`src/rtl/serial_tx.sv`:
```
// serial_tx: memory-mapped 8N1 UART transmitter.
// CPU stores to DATA push bytes into a TX FIFO; a shifter drains the FIFO
// onto a registered serial line. Loads return a status word.
//
// Bus handshake: a store is accepted in the cycle where sel & we are high.
// There is no wait state. A read (sel & !we) returns status combinationally.
// A DATA store on a full FIFO is dropped and sets the sticky overflow flag.
module serial_tx #(
   parameter int CLK_DIV    = 868,
   parameter int FIFO_DEPTH = 16,
   parameter int CNT_W      = 5
) (
   input  logic        clk,
   input  logic        rst,
   input  logic        sel,
   input  logic        we,
   input  logic [3:0]  addr,
   input  logic [31:0] wdata,
   output logic [31:0] dout,
   output logic        tx
);

   localparam int PTR_W = (FIFO_DEPTH > 1) ? $clog2(FIFO_DEPTH) : 1;
   localparam int DIV_W = (CLK_DIV > 1) ? $clog2(CLK_DIV) : 1;
   localparam logic [CNT_W-1:0] FULL_CNT = CNT_W'(FIFO_DEPTH);
   localparam logic [DIV_W-1:0] DIV_LAST = DIV_W'(CLK_DIV - 1);

   typedef enum logic [1:0] {
      IDLE  = 2'd0,
      START = 2'd1,
      DATA  = 2'd2,
      STOP  = 2'd3
   } state_t;

   // Shifter state and its next-state values
   state_t           state;
   state_t           state_n;
   logic [DIV_W-1:0] div_q;
   logic [DIV_W-1:0] div_n;
   logic [2:0]       bit_q;
   logic [2:0]       bit_n;
   logic [7:0]       shreg_q;
   logic [7:0]       shreg_n;
   logic             tx_n;
   logic             pop;

   // TX FIFO
   logic [7:0]       mem [FIFO_DEPTH];
   logic [PTR_W-1:0] wr_ptr;
   logic [PTR_W-1:0] rd_ptr;
   logic [CNT_W-1:0] count;
   logic             overflow;

   // Bus decode and status
   logic             wr_data;
   logic             wr_status;
   logic             full;
   logic             push;
   logic             busy;
   logic [8:0]       count_field;
   logic             unused_wdata;

   assign wr_data     = sel & we & (addr == 4'h0);
   assign wr_status   = sel & we & (addr == 4'h4);
   // The full test uses the pre-edge count, so a pop in the same cycle
   // does not make room for a push.
   assign full        = (count == FULL_CNT);
   assign push        = wr_data & ~full;
   assign busy        = (state != IDLE) | (count != '0);
   assign count_field = 9'(count);
   assign dout        = (sel & ~we) ?
                        {19'b0, count_field, 1'b0, overflow, full, busy} : 32'b0;
   assign unused_wdata = ^wdata[31:8];

   // FIFO storage: write-only port on push, no reset needed for contents
   always_ff @(posedge clk) begin
      if (push) begin
         mem[wr_ptr] <= wdata[7:0];
      end
   end

   // FIFO pointers, occupancy count and sticky overflow flag
   always_ff @(posedge clk) begin
      if (rst) begin
         wr_ptr   <= '0;
         rd_ptr   <= '0;
         count    <= '0;
         overflow <= 1'b0;
      end else begin
         if (push) begin
            wr_ptr <= wr_ptr + PTR_W'(1);
         end
         if (pop) begin
            rd_ptr <= rd_ptr + PTR_W'(1);
         end
         case ({push, pop})
            2'b10:   count <= count + CNT_W'(1);
            2'b01:   count <= count - CNT_W'(1);
            default: count <= count;
         endcase
         if (wr_data & full) begin
            overflow <= 1'b1;
         end else if (wr_status & wdata[2]) begin
            overflow <= 1'b0;
         end
      end
   end

   // Shifter state register; tx is registered from the decoded line level
   always_ff @(posedge clk) begin
      if (rst) begin
         state   <= IDLE;
         div_q   <= '0;
         bit_q   <= '0;
         shreg_q <= '0;
         tx      <= 1'b1;
      end else begin
         state   <= state_n;
         div_q   <= div_n;
         bit_q   <= bit_n;
         shreg_q <= shreg_n;
         tx      <= tx_n;
      end
   end

   // Shifter next-state: IDLE always spends one cycle before a new frame
   always_comb begin
      state_n = state;
      div_n   = div_q;
      bit_n   = bit_q;
      shreg_n = shreg_q;
      pop     = 1'b0;
      tx_n    = 1'b1;
      case (state)
         IDLE: begin
            tx_n = 1'b1;
            if (count != '0) begin
               pop     = 1'b1;
               shreg_n = mem[rd_ptr];
               div_n   = '0;
               bit_n   = '0;
               state_n = START;
            end
         end
         START: begin
            tx_n = 1'b0;
            if (div_q == DIV_LAST) begin
               div_n   = '0;
               bit_n   = '0;
               state_n = DATA;
            end else begin
               div_n = div_q + DIV_W'(1);
            end
         end
         DATA: begin
            tx_n = shreg_q[0];
            if (div_q == DIV_LAST) begin
               div_n   = '0;
               shreg_n = {1'b0, shreg_q[7:1]};
               bit_n   = bit_q + 3'd1;
               if (bit_q == 3'd7) begin
                  state_n = STOP;
               end
            end else begin
               div_n = div_q + DIV_W'(1);
            end
         end
         STOP: begin
            tx_n = 1'b1;
            if (div_q == DIV_LAST) begin
               div_n   = '0;
               state_n = IDLE;
            end else begin
               div_n = div_q + DIV_W'(1);
            end
         end
         default: begin
            state_n = IDLE;
         end
      endcase
   end

endmodule

```
`config.mk`:
```
export PLATFORM = asap7
export DESIGN_NAME = serial_tx
export DESIGN_NICKNAME = d
export VERILOG_FILES = /design/src/rtl/serial_tx.sv
export SDC_FILE = /design/constraint.sdc
export NUM_CORES = 1
export LEC_CHECK = 0
export BUFFER_PORTS_ARGS = -buffer_cell BUFx2_ASAP7_75t_R
export CORE_MARGIN = 1
export CORE_UTILIZATION = 40
export CORNER = TC
export CTS_BUF_LIST = BUFx8_ASAP7_75t_R
export CTS_CLUSTER_SIZE = 40
export DETAILED_ROUTE_END_ITERATION = 12
export GPL_TIMING_DRIVEN = 0
export PLACE_DENSITY = 0.57
export SLEW_MARGIN = 10
export SYNTH_ARGS = -nofsm -noshare
export SYNTH_HDL_FRONTEND = slang
export SYNTH_SLANG_ARGS = --single-unit
```
`constraint.sdc`:
```
# times in ps, capacitances in fF
create_clock -name clk -period 860 [get_ports clk]
set_clock_uncertainty 5 [all_clocks]
set_input_delay 43 -clock clk [delete_from_list [all_inputs] [get_ports clk]]
set_output_delay 43 -clock clk [all_outputs]
set_load 1 [all_outputs]
```
; After elaboration in Yosys (flattened, before gate mapping)
; Memories as Yosys holds them, arrays and structs flattened. A register that Yosys moved wholly into a read port is not among the register bits.
; Index checks and enable logic that the tools add are counted.
; W data, S select, Z words.
[totals]
reg_bits = 38
ramBits = 128
in_bits = 40
out_inout_bits = 33
wordCells = 80
n_memories = 1
[op_classes]
add_sub_neg = 6
n_eq_ne = 14
n_mux = 27
bitwise_logic = 10
n_reduce_logical = 13
[memory_table]
columns = name, depth, width, read_ports, rd_ports_with_merged_regs, wr, line_no
row1 = mem, 16, 8, 1, 1, 1, 48  ; logic [7:0] mem [FIFO_DEPTH];
[ops]
columns = cell, n
row1 = $mux W10, 2
row2 = $pmux W10 S2, 1
row3 = $mux W8, 2
row4 = $pmux W8 S2, 1
row5 = $add A10 B1 Y10 const B, 1
row6 = $eq A10 B10 Y1 const B, 1
row7 = $mux W2, 5
row8 = $ne A2 B2 Y1 const B, 5
row9 = $pmux W5 S2, 1
row10 = $mux W3, 3
row11 = $mux W9, 1
row12 = $pmux W3 S3, 1
row13 = $add A4 B1 Y4 const B, 2
row14 = $mux W4, 2
row15 = $pmux W2 S4, 1
row16 = $reduce_bool A2 Y1, 4
row17 = $and A1 B1 Y1, 7
row18 = $eq A2 B2 Y1 const B, 3
row19 = $mux W1, 6
row20 = $add A5 B1 Y5 const B, 1
row21 = $eq A5 B5 Y1 const B, 1
row22 = $reduce_and A5 Y1, 1
row23 = $reduce_bool A5 Y1, 1
row24 = $sub A5 B1 Y5 const B, 1
row25 = 14 further kinds, 16

; Depth between registers and ports, before layout
; Gate-level depths: netlist (run 1).
[logic_depth]
depth_word = 5
depth_mapped = 13
depth_no_buf = 12

; Worst setup path after synthesis (run 1)
; No wires, ideal clock.
[synth_path]
kind = reg2reg
startpoint = reg count[3]
endpoint = reg count[3]
setup_time_ps = 19.5
arrival_ps = 389.8
path_slack_ps = 445.8
path_stages_with_launch = 13
path_cell_list = DFFHQNx1 -> AND5x1 -> OR2x2 -> AO21x1 -> INVx1 -> FAx1 -> INVx1 -> FAx1 -> INVx1 -> OR3x1 -> AO21x1 -> NAND2x1 -> AO21x1
[synth_between]
elab_chain_len = 5
elab_cells_between_ends = 12
cone_classes = add/sub: 2 / eq/ne: 3 / mux: 3 / bitwise: 2 / reduce/logical: 2
[synth_lines]
columns = item, line_no
row1 = from (decl), 51  ; logic [CNT_W-1:0] count;
row2 = from (signal assigned), 97  ; 2'b10: count <= count + CNT_W'(1);
row3 = from (signal assigned), 98  ; 2'b01: count <= count - CNT_W'(1);
row4 = from (signal assigned), 99  ; default: count <= count;
row5 = $reduce_bool A5 Y1 / $eq A5 B5 Y1 (equally long branches), "137, 67"
row6 = $mux W1 / $not A1 Y1 (equally long branches), "137, 68"
row7 = $mux W1 / $and A1 B1 Y1 (equally long branches), "134, 68"
row8 = $eq A2 B1 Y1 / $eq A2 B2 Y1 (equally long branches), 96  ; case ({push, pop})
row9 = $pmux W5 S2 / $reduce_bool A2 Y1 (equally long branches), n/a
; Several ways; a longest one is shown, not always the timed one.
; A chain may end at the register's enable or synchronous reset.

; Final worst setup path (run 1)
[layout_path]
startpoint = reg state[1]
endpoint = reg count[3]
[layout_between]
elab_chain_len = 4
elab_cells_between_ends = 6
cone_classes = eq/ne: 2 / mux: 2 / reduce/logical: 2
[layout_lines]
columns = item, line_no
row1 = from (decl), 36  ; state_t state;
row2 = from (signal assigned), 118  ; state <= state_n;
row3 = $logic_not A2 Y1 (*), 134  ; case (state)
row4 = $mux W1 (*), 134
row5 = $eq A2 B1 Y1 / $eq A2 B2 Y1 (equally long branches), 96
row6 = $pmux W5 S2 / $reduce_bool A2 Y1 (equally long branches), n/a
; Every way passes the cells marked *; elsewhere a longest branch is shown, timed or not.

==> results of run 1 <==
-- through the flow --
step | total power, W | setup WS (ps) | instances
3_3_place_gp | 0.000521 | 409 | 1189
3_5_place_dp | 0.000521 | 409 | 1189
2_1_floorplan | 0.000480 | 446 | 1037
5_1_grt | 0.000720 | 396 | 1223
6_report | 0.000700 | 410 | 1223
4_1_cts | 0.000701 | 411 | 1223
-- repair_timing --
action / CTS / global route
hold endpoints to repair: 2 / 0
hold buffers: 2 / 0
setup buffers: 0 / 0
-- state kept, by name, summed over array words and instances, names as in the netlist, named ones only --
| register | flops |
|---|---|
| tx | 1 |
| count | 5 |
| bit_q | 3 |
| div_q | 10 |
| overflow | 1 |
| wr_ptr | 4 |
| shreg_q | 8 |
| rd_ptr | 4 |
| mem | 128 |
| state | 2 |
-- worst max-delay path: cells and delay by family, from the launching register on --
family | cells | cell delay, ps
fa+ha+maj | 2 | 65
buf+inv | 4 | 100
simple gates | 4 | 137
compound gates | 3 | 84
flops | 1 | 51
-- power by group --
| group | switching (W) | internal, W |
|---|---|---|
| Combinational | 0.000131 | 0.000105 |
| Clock | 0.000107 | 0.0000803 |
| Sequential | 0.0000145 | 0.000262 |
-- cell families (layout without fill, tap and decap cells) --
family	count (synthesis)	after routing
AOI/OAI and AO/OA	289	289
xor gates and xnor gates	7	7
adders and majority gates	2	2
buffers and inverters	197	253
DFF	170	170
other	1	24
and+or+nand+nor	348	348
-- layer usage --
| metal | GRT usage | part of all wire | up-vias |
|---|---|---|---|
| M7 | 0 | 0 | - |
| M1 | - | - | 3526 |
| M5 | 0.0169 | 0.019 | 2 |
| M3 | 0.196 | 0.50 | 408 |
| M2 | 0.219 | 0.42 | 5038 |
| M6 | 0 | 0 | 0 |
| M4 | 0.0190 | 0.058 | 58 |
-- worst max-delay path by stage --
stage                  start        to  slack (ps)  cells past startpoint
global route        state[1]  count[3]         396                     13
global placement    count[3]  count[3]         409                     12
detailed placement  count[3]  count[3]         409                     12
finish              state[1]  count[3]         410                     13
CTS                 state[1]  count[3]         411                     13
floorplan           count[3]  count[3]         446                     12
-- layout make-up --
class                           count  area, um^2  share of cell area
Inverter                           94        4.11              0.0293
Clock buffer                       17        2.97              0.0212
Clock inverter                     15        3.35              0.0239
Multi-Input combinational cell    646        65.2               0.465
Tap cell                          130        3.79              0.0270
Tie cell                           24        1.05             0.00748
Timing Repair Buffer               24        1.75              0.0125
Sequential cell                   170        49.6               0.353
Buffer                            103        8.51              0.0607
-- synthesized netlist by cell type, drive strengths merged --
| cell type | number | area share |
|---|---|---|
| NAND2 | 184 | 0.13 |
| DFFHQN | 170 | 0.39 |
| OA21 | 121 | 0.097 |
| BUF | 103 | 0.067 |
| INV | 94 | 0.032 |
| AO21 | 63 | 0.043 |
| OA211 | 58 | 0.053 |
| AND2 | 38 | 0.026 |
| AND3 | 33 | 0.023 |
| OR3 | 27 | 0.019 |
| OR5 | 17 | 0.016 |
| AOI21 | 16 | 0.015 |
| NOR2 | 12 | 0.0082 |
| OR4 | 12 | 0.0096 |
| AND4 | 11 | 0.0088 |
| AOI211 | 8 | 0.011 |
| AOI221 | 8 | 0.013 |
| AND5 | 7 | 0.0064 |
| OA31 | 5 | 0.0086 |
| OR2 | 5 | 0.0034 |
| XNOR2 | 5 | 0.0063 |
| AOI22 | 4 | 0.0046 |
| OAI21 | 3 | 0.0027 |
| FA | 2 | 0.0032 |
| NOR3 | 2 | 0.0025 |
| OA33 | 2 | 0.0023 |
| XOR2 | 2 | 0.0025 |
| AO31 | 1 | 0.0018 |
| TIELO | 1 | 0.00034 |
==> run_results.csv, run 1 <==
group,metric,value,unit
clocking,clock_sinks,170,
synthesis,synth_adder_area_share,0.00320,
critical_path,cp_max_fo,10,
hold_path,holdCritStartpoint,"wdata[0]",
drt,drtPass1Iterations,4,
die,fp.dieW,19.9,um
critical_path,crit_path_cell_trace,"BUFx2, NAND2x1, OR2x2, AO21x1, INVx1, FAx1, INVx1, FAx1, INVx1, OR3x1, AO21x1, AND4x1, AO21x1",
clocking,clock_path_buffers,2,
layout,nFillCells,1578,
global_route,grt_max_degree,19,
die,start_util,0.408,
power,ir_drop,2070,uV
clocking,path_clk_slew,23,ps
sta,finalSetupViolations,0,
die,num_rows,65,
clocking,htreeDepth,4,
sta,worst_hold_slack,3.08,ps
critical_path,cp-end-kind,"flop",
synthesis,yosysWarnings,1,
drt,drc,0,
synthesis,synthCells,1014,
drt,wl_per_cell,2.46,um
power,p_leak,139,nW
clocking,cts_root_buffer,"BUFx8",
layout,antennaDiodeCount,0,
layout,mostFrequentLayoutCells,"NAND2x1 (184), DFFHQNx1 (170), OA21x2 (121), BUFx2 (106), INVx1 (94)",
sta,slew_viol_final,0,
global_route,grt_pass1_wl,4.46,mm
synthesis,yosys.cell_types.count,34,
placed_design,port_buffers,22,
layout,finalInstanceArea,140,um^2
placed_design,gp_congestion,0.588,
sta,period_share,0.524,
drt,vias_per_cell,7.39,
layout,finish.utilization,0.449,
drt,dr.first_iter.drc_count,175,
critical_path,crit_path_top_delay_cell,"DFFHQNx1",
critical_path,rr_endpoint,"count[3]",
power,powerDensity,4990,mW/mm^2
drt,wl_m3,1.50,mm
critical_path,critical_path_required,917,ps
sta,rsz0062_at_grt,"no",
synthesis,synth_area_per_cell,0.126,um^2
critical_path,worstReg2RegStart,"state[1]",
synthesis,synth_compound_gate_area_share,0.252,
drt,vias,9032,
placed_design,place_hpwl,2.17,mm
placed_design,post_dp_cell_area,134,um^2
sta,finalSetupTns,0,ps
clocking,cts_resized,0,
run,drv_cap,0,
synthesis,synth_xor_area_frac,0.00881,
clocking,worstSkewPairLatency,68,ps
critical_path,crit_path_start_kind,"flop",
sta,slew_headroom,0.724,
layout,nNetsFinal,1122,
sta,tightest_slew,88.4,ps
global_route,track_usage,0.0934,
die,die_h,19.9,um
global_route,gr-total-overflow,0,
layout,area_growth,10.1,%
sta,timing.fmax,2220,MHz
critical_path,slowest_delay,51,ps
sta,timing_hold_violations_final,0,
synthesis,ys_seq_area_frac,0.389,
synthesis,yosys.area_share.simple,0.248,
drt,m4_length,173,um
global_route,grt_pass1_vias,7980,
clocking,cts_tree,"done",
critical_path,critical_path_class,"flop to flop",
layout,drive_gt1_frac,0.363,
die,ios,73,
hold_path,hold-path-cell-count,2,
synthesis,synthesis.area,127,um^2
drt,drt_wl_total,3.00,mm
die,design.core.area,313,um^2
synthesis,synth_comb_area_leader,"compound AO/OA/AOI/OAI gates",
critical_path,rrSetupSlack,410,ps
sta,final.min_clock_period,450,ps
clocking,numCtsBuffers,17,
drt,ant_nets,0,
critical_path,arrival,507,ps
synthesis,postSynthRegisterBits,170,
hold_path,hp-class,"primary input to flop",
hold_path,hold_end,"mem[0][0]",
die,dieArea,394,um^2
drt,wl_m2,1.27,mm
critical_path,reg2reg_depth,13,
outcome,outcome,"finished clean",
layout,mostFrequentLayoutCell,"NAND2x1",
Note: power is estimated with default switching activity, not from simulation.
==> run 2, diff against run 1 <==
==> constraint.sdc (replaced) <==
# times in ps, capacitances in fF
create_clock -name clk -period 445 [get_ports clk]
set_clock_uncertainty 5 [all_clocks]
set_input_delay 22.25 -clock clk [delete_from_list [all_inputs] [get_ports clk]]
set_output_delay 22.25 -clock clk [all_outputs]
set_load 1 [all_outputs]
==> run 2 against run 1 <==
Final cell count is 2.1% higher. Via count rose by 1.1%. Combinational power is 99% higher. Design area is 1.6% higher. Worst hold slack improved by 0.42 ps. Clock power grew 93%. Clock-buffer cell count stayed put. Register-to-register slack lost 390 ps.
==> run_results.csv, run 2 (synthesis gave the netlist of run 1 again) <==
group,metric,value,unit
drt,vias,9132,
critical_path,rrSetupSlack,22,ps
placed_design,dp_worst_setup_slack,-6.01,ps
critical_path,worstReg2RegStart,"state[1]",
layout,nNetsFinal,1148,
drt,drc,0,
sta,setup_ws,22.5,ps
drt,wl_per_cell,2.44,um
clocking,path_clk_slew,21,ps
clocking,worstSkewPairLatency,68,ps
drt,vias_per_cell,7.31,
layout,mostFrequentLayoutCells,"NAND2x1 (183), DFFHQNx1 (170), BUFx2 (127), OA21x2 (121), INVx1 (93)",
critical_path,critical_path_required,501,ps
layout,reg_top3,"mem x128, div_q x10, shreg_q x8",
critical_path,cp-end-kind,"flop",
global_route,grt_pass1_vias,8107,
placed_design,port_buffers,22,
sta,timing_hold_violations_final,0,
global_route,track_usage,0.0945,
run,drv_cap,0,
sta,worst_hold_slack,3.51,ps
die,dieArea,394,um^2
sta,slew_headroom,0.710,
die,die_h,19.9,um
clocking,cts_root_buffer,"BUFx8",
layout,largest_reg_flops,128,
die,design.core.area,313,um^2
clocking,numCtsBuffers,17,
die,fp.dieW,19.9,um
power,p_leak,141,nW
global_route,grt_max_degree,19,
clocking,htreeDepth,4,
layout,antennaDiodeCount,0,
sta,period_share,0.950,
sta,finalSetupViolations,0,
critical_path,critical_path_class,"flop to flop",
sta,final.min_clock_period,423,ps
sta,slew_viol_final,0,
hold_path,hold-path-cell-count,3,
layout,mostFrequentLayoutCell,"NAND2x1",
critical_path,arrival,479,ps
global_route,grt_pass1_wl,4.52,mm
layout,area_growth,11.8,%
drt,ant_nets,0,
critical_path,reg2reg_depth,13,
placed_design,gp_congestion,0.588,
layout,drive_gt1_frac,0.381,
critical_path,setup.worst_path.start,"state[1]",
global_route,gr-total-overflow,0,
drt,drt_wl_total,3.05,mm
critical_path,cp_max_fo,10,
drt,drtPass1Iterations,3,
power,ir_drop,4010,uV
clocking,cts_tree,"done",
die,num_rows,65,
die,start_util,0.408,
sta,rsz0062_at_grt,"no",
placed_design,place_hpwl,2.17,mm
critical_path,crit_path_start_kind,"flop",
critical_path,setup.worst_path.end,"count[3]",
die,ios,73,
hold_path,hp-class,"primary input to flop",
layout,top_register,"mem",
clocking,clock_path_buffers,2,
layout,nFillCells,1585,
sta,timing.fmax,2370,MHz
drt,dr.first_iter.drc_count,183,
clocking,clock_sinks,170,
outcome,outcome,"finished clean",
critical_path,rr_endpoint,"count[3]",
power,powerDensity,9580,mW/mm^2
sta,tightest_slew,92.9,ps
## run 2: how the worst min path moves through the flow
stage	slack (ps)	end	startpoint
floorplan	25	mem[0][0]	wdata[0]
global placement	50	overflow	addr[2]
detailed placement	49	overflow	addr[2]
CTS	0.2	mem[0][5]	wdata[5]
global route	0.4	mem[9][4]	wdata[4]
finish	4	mem[9][4]	wdata[4]
## run 2: metal layers
metal  global-route usage  up-vias  routed length, um
M7                      0        -                  0
M4                 0.0184       54                173
M2                  0.221     5104               1290
M3                  0.200      396               1540
M5                 0.0175        0                 59
M1                      -     3578                  -
M6                      0        0                  0
## run 2: where the power goes
group	total [W]	internal, W	switching, W	leakage (nW)
logic	0.000470	0.000213	0.000257	97.9
clock network	0.000361	0.000155	0.000206	6.39
registers	0.000535	0.000507	0.0000280	36.7
## run 2: worst max-delay path, stage by stage (launching register included)
cell and delay [ps]:
DFFHQNx1 51, BUFx2 36, NAND2x2 33, OR2x2 36
AO21x1 38, INVx2 21, FAx1 30, INVx1 23
FAx1 32, INVx1 13, OR3x1 29, AO21x1 27
AND4x1 19, AO21x1 21
## run 2: layout make-up
type | count | area (um^2) | share of cell area
flip-flops and latches | 170 | 49.6 | 0.348
tie cells | 24 | 1.05 | 0.00736
plain buffers | 103 | 8.51 | 0.0597
clock buffers | 17 | 2.97 | 0.0209
repair buffers | 50 | 3.72 | 0.0261
inverters | 94 | 4.13 | 0.0289
multi-input cells | 646 | 65.5 | 0.459
well taps | 130 | 3.79 | 0.0266
clock inverters | 15 | 3.35 | 0.0235
## run 2: what timing repair did
item,4_1_cts,5_1_grt
endpoints found under the setup margin,1,1
hold endpoints to repair,54,2
gates cloned,0,0
resized for setup,2,1
hold buffers,21,2
setup buffers,2,3
## run 2: metrics by stage
step           TNS (ps)  total power (W)  cells   util  instance area [um^2]
2_1_floorplan         0         0.000927   1037      -                   128
4_1_cts               0          0.00136   1244  0.455                   142
5_1_grt               0          0.00141   1249  0.456                   143
6_report              0          0.00137   1249  0.456                   143
3_5_place_dp      -6.01          0.00101   1189  0.428                   134
3_3_place_gp      -5.56          0.00101   1189  0.428                   134
==> run 3, diff against run 2 <==
--- a/config.mk
+++ b/config.mk
@@ -6,6 +6,8 @@
 export NUM_CORES = 1
 export LEC_CHECK = 0
 export BUFFER_PORTS_ARGS = -buffer_cell BUFx2_ASAP7_75t_R
+export CELL_PAD_IN_SITES_DETAIL_PLACEMENT = 1
+export CELL_PAD_IN_SITES_GLOBAL_PLACEMENT = 2
 export CORE_MARGIN = 1
 export CORE_UTILIZATION = 40
 export CORNER = TC
@@ -13,7 +15,7 @@
 export CTS_CLUSTER_SIZE = 40
 export DETAILED_ROUTE_END_ITERATION = 12
 export GPL_TIMING_DRIVEN = 0
-export PLACE_DENSITY = 0.57
+export PLACE_DENSITY = 0.8
 export SLEW_MARGIN = 10
 export SYNTH_ARGS = -nofsm -noshare
 export SYNTH_HDL_FRONTEND = slang
==> constraint.sdc (replaced) <==
# times in ps, capacitances in fF
create_clock -name clk -period 445 [get_ports clk]
set_clock_uncertainty 5 [all_clocks]
set_input_delay 22.25 -clock clk [delete_from_list [all_inputs] [get_ports clk]]
set_output_delay 22.25 -clock clk [all_outputs]
set_load 2 [all_outputs]
==> run 3 against run 2 <==
Critical path depth decreased by 1. Largest cell class unchanged. Non-clock buffer count decreased by 15. Die area unchanged. Clock power decreased by 5%.
==> run_results.csv, run 3 (synthesis gave the netlist of run 1 again) <==
group,metric,value,unit
outcome,outcome,"finished clean",
critical_path,critical_path_class,"flop to flop",
die,fp.dieW,19.9,um
drt,wl_per_cell,2.59,um
power,power,0.00135,W
global_route,grt_pass1_wl,4.79,mm
hold_path,holdCritStartpoint,"wdata[3]",
die,ios,73,
sta,final.min_clock_period,418,ps
sta,tightest_slew,99.0,ps
critical_path,reg2reg_depth,12,
sta,timing_hold_violations_final,0,
critical_path,critical_path_required,501,ps
layout,top_register,"mem",
critical_path,worstReg2RegStart,"count[2]",
clocking,cts_root_buffer,"BUFx8",
hold_path,hold_end,"mem[0][3]",
drt,drt_wl_total,3.20,mm
die,start_util,0.408,
power,ir_drop,3700,uV
layout,mostFrequentLayoutCell,"NAND2x1",
placed_design,gp_congestion,0.582,
die,die_h,19.9,um
critical_path,crit_path_top_delay_cell,"DFFHQNx1",
sta,period_share,0.939,
global_route,grt_pass1_vias,8415,
critical_path,slowest_delay,72,ps
power,seq_power_share,0.399,
layout,largest_reg_flops,128,
critical_path,cp_max_fo,6,
clocking,worstSkewPairLatency,67,ps
clocking,clock_sinks,170,
critical_path,cp-end-kind,"flop",
power,p_int,0.000869,W
critical_path,arrival,473,ps
clocking,postCtsSetupBuffers,0,
placed_design,place_hpwl,2.30,mm
layout,reg_top3,"mem x128, div_q x10, shreg_q x8",
power,powerDensity,9600,mW/mm^2
run,drv_cap,0,
layout,finish.utilization,0.448,
drt,dr.first_iter.drc_count,182,
critical_path,crit_path_start_kind,"flop",
power,p_clk_frac,0.255,
drt,vias_per_cell,7.39,
layout,area_growth,9.98,%
drt,drc,0,
sta,slew_viol_final,0,
clocking,cts_tree,"done",
sta,setup_ws,27.3,ps
critical_path,crit_path_cell_trace,"AND5x2, OR2x2, AO21x2, INVx2, FAx1, INVx1, FAx1, INVx1, OR3x1, AO21x1, AND4x1, AO21x1",
clocking,numCtsBuffers,17,
die,design.core.area,313,um^2
placed_design,port_buffers,22,
sta,timing.fmax,2390,MHz
sta,finalSetupViolations,0,
layout,nNetsFinal,1133,
global_route,track_usage,0.100,
layout,antennaDiodeCount,0,
power,sw_frac_of_total,0.354,
sta,rsz0062_at_grt,"no",
placed_design,dp_worst_setup_slack,-11.7,ps
clocking,clock_path_buffers,2,
die,dieArea,394,um^2
hold_path,hold-path-cell-count,3,
critical_path,rr_endpoint,"count[3]",
layout,drive_gt1_frac,0.373,
clocking,path_clk_slew,20,ps
global_route,grt_max_degree,17,
drt,ant_nets,0,
sta,slew_headroom,0.691,
drt,vias,9123,
global_route,gr-total-overflow,0,
drt,drtPass1Iterations,4,
power,p_switching,0.000477,W
hold_path,hp-class,"primary input to flop",
clocking,htreeDepth,4,
layout,mostFrequentLayoutCells,"NAND2x1 (183), DFFHQNx1 (170), OA21x2 (121), BUFx2 (117), INVx1 (93)",
die,num_rows,65,
critical_path,rrSetupSlack,27,ps
power,p_leak,139,nW
critical_path,setup.worst_path.start,"count[2]",
power,p_comb_frac,0.346,
run 3: cell count changes in the layout (fill, tap and decap cells not counted), moves of 2 or more:
cell / previous run / this run
INVx6: 2 / 0
BUFx3: 16 / 11
CKINVDCx6p67: 2 / 0
CKINVDCx8: 2 / 0
BUFx2: 127 / 117
INVx4: 1 / 4
run 3: power groups by stage:
stage / Combinational (W) / Sequential [W] / Clock [W]
final: 0.000465 / 0.000537 / 0.000344
after floorplan: 0.000380 / 0.000549 / 0
after global routing: 0.000487 / 0.000539 / 0.000360
after CTS: 0.000465 / 0.000538 / 0.000347
after detailed placement: 0.000459 / 0.000554 / 0
after global placement: 0.000457 / 0.000554 / 0
run 3: final cells by class:
type,count,area (um^2)
fill,2064,173
multi-input combinational,646,65.5
sequential,170,49.6
buffer,103,8.51
inverter,94,4.13
tap,130,3.79
clock buffer,18,3.15
timing repair buffer,35,2.55
clock inverter,14,1.97
tie,24,1.05
run 3: through the flow:
stage               hold slack, ps  instance area (um^2)  cells  TNS (ps)
floorplan                     25.4                   128   1037         0
global placement              49.1                   134   1189     -6.95
detailed placement            50.0                   134   1189     -11.7
CTS                          0.156                   140   1234         0
global route                 0.838                   140   1234         0
finish                        2.66                   140   1234         0
run 3: how the worst max path moves through the flow:
stage               slack (ps)  cells past startpoint        to
floorplan                   31                     12  count[3]
global placement            -7                     12  count[3]
detailed placement         -12                     12  count[3]
CTS                        0.6                     12  count[3]
global route                13                     13  count[3]
finish                      27                     12  count[3]
run 3: worst max-delay path: cells and delay by family (launching register included):
family	cells	cell delay (ps)
compound gates	3	79
fa+ha+maj	2	62
buf+inv	3	53
flops	1	72
simple gates	4	139
run 3: timing repair:
item,4_1_cts,5_1_grt
gates resized for setup,2,2
setup endpoints to repair,1,1
hold endpoints to repair,54,0
hold buffers,13,0
run 3: layer usage:
metal / part of all wire / up-vias / wire [um] / track usage
M1: - / 3548 / - / -
M2: 0.43 / 5199 / 1360 / 0.235
M3: 0.51 / 303 / 1620 / 0.212
M4: 0.045 / 73 / 143 / 0.0193
M5: 0.022 / 0 / 71 / 0.0179
M6: 0 / 0 / 0 / 0
M7: 0 / - / 0 / 0
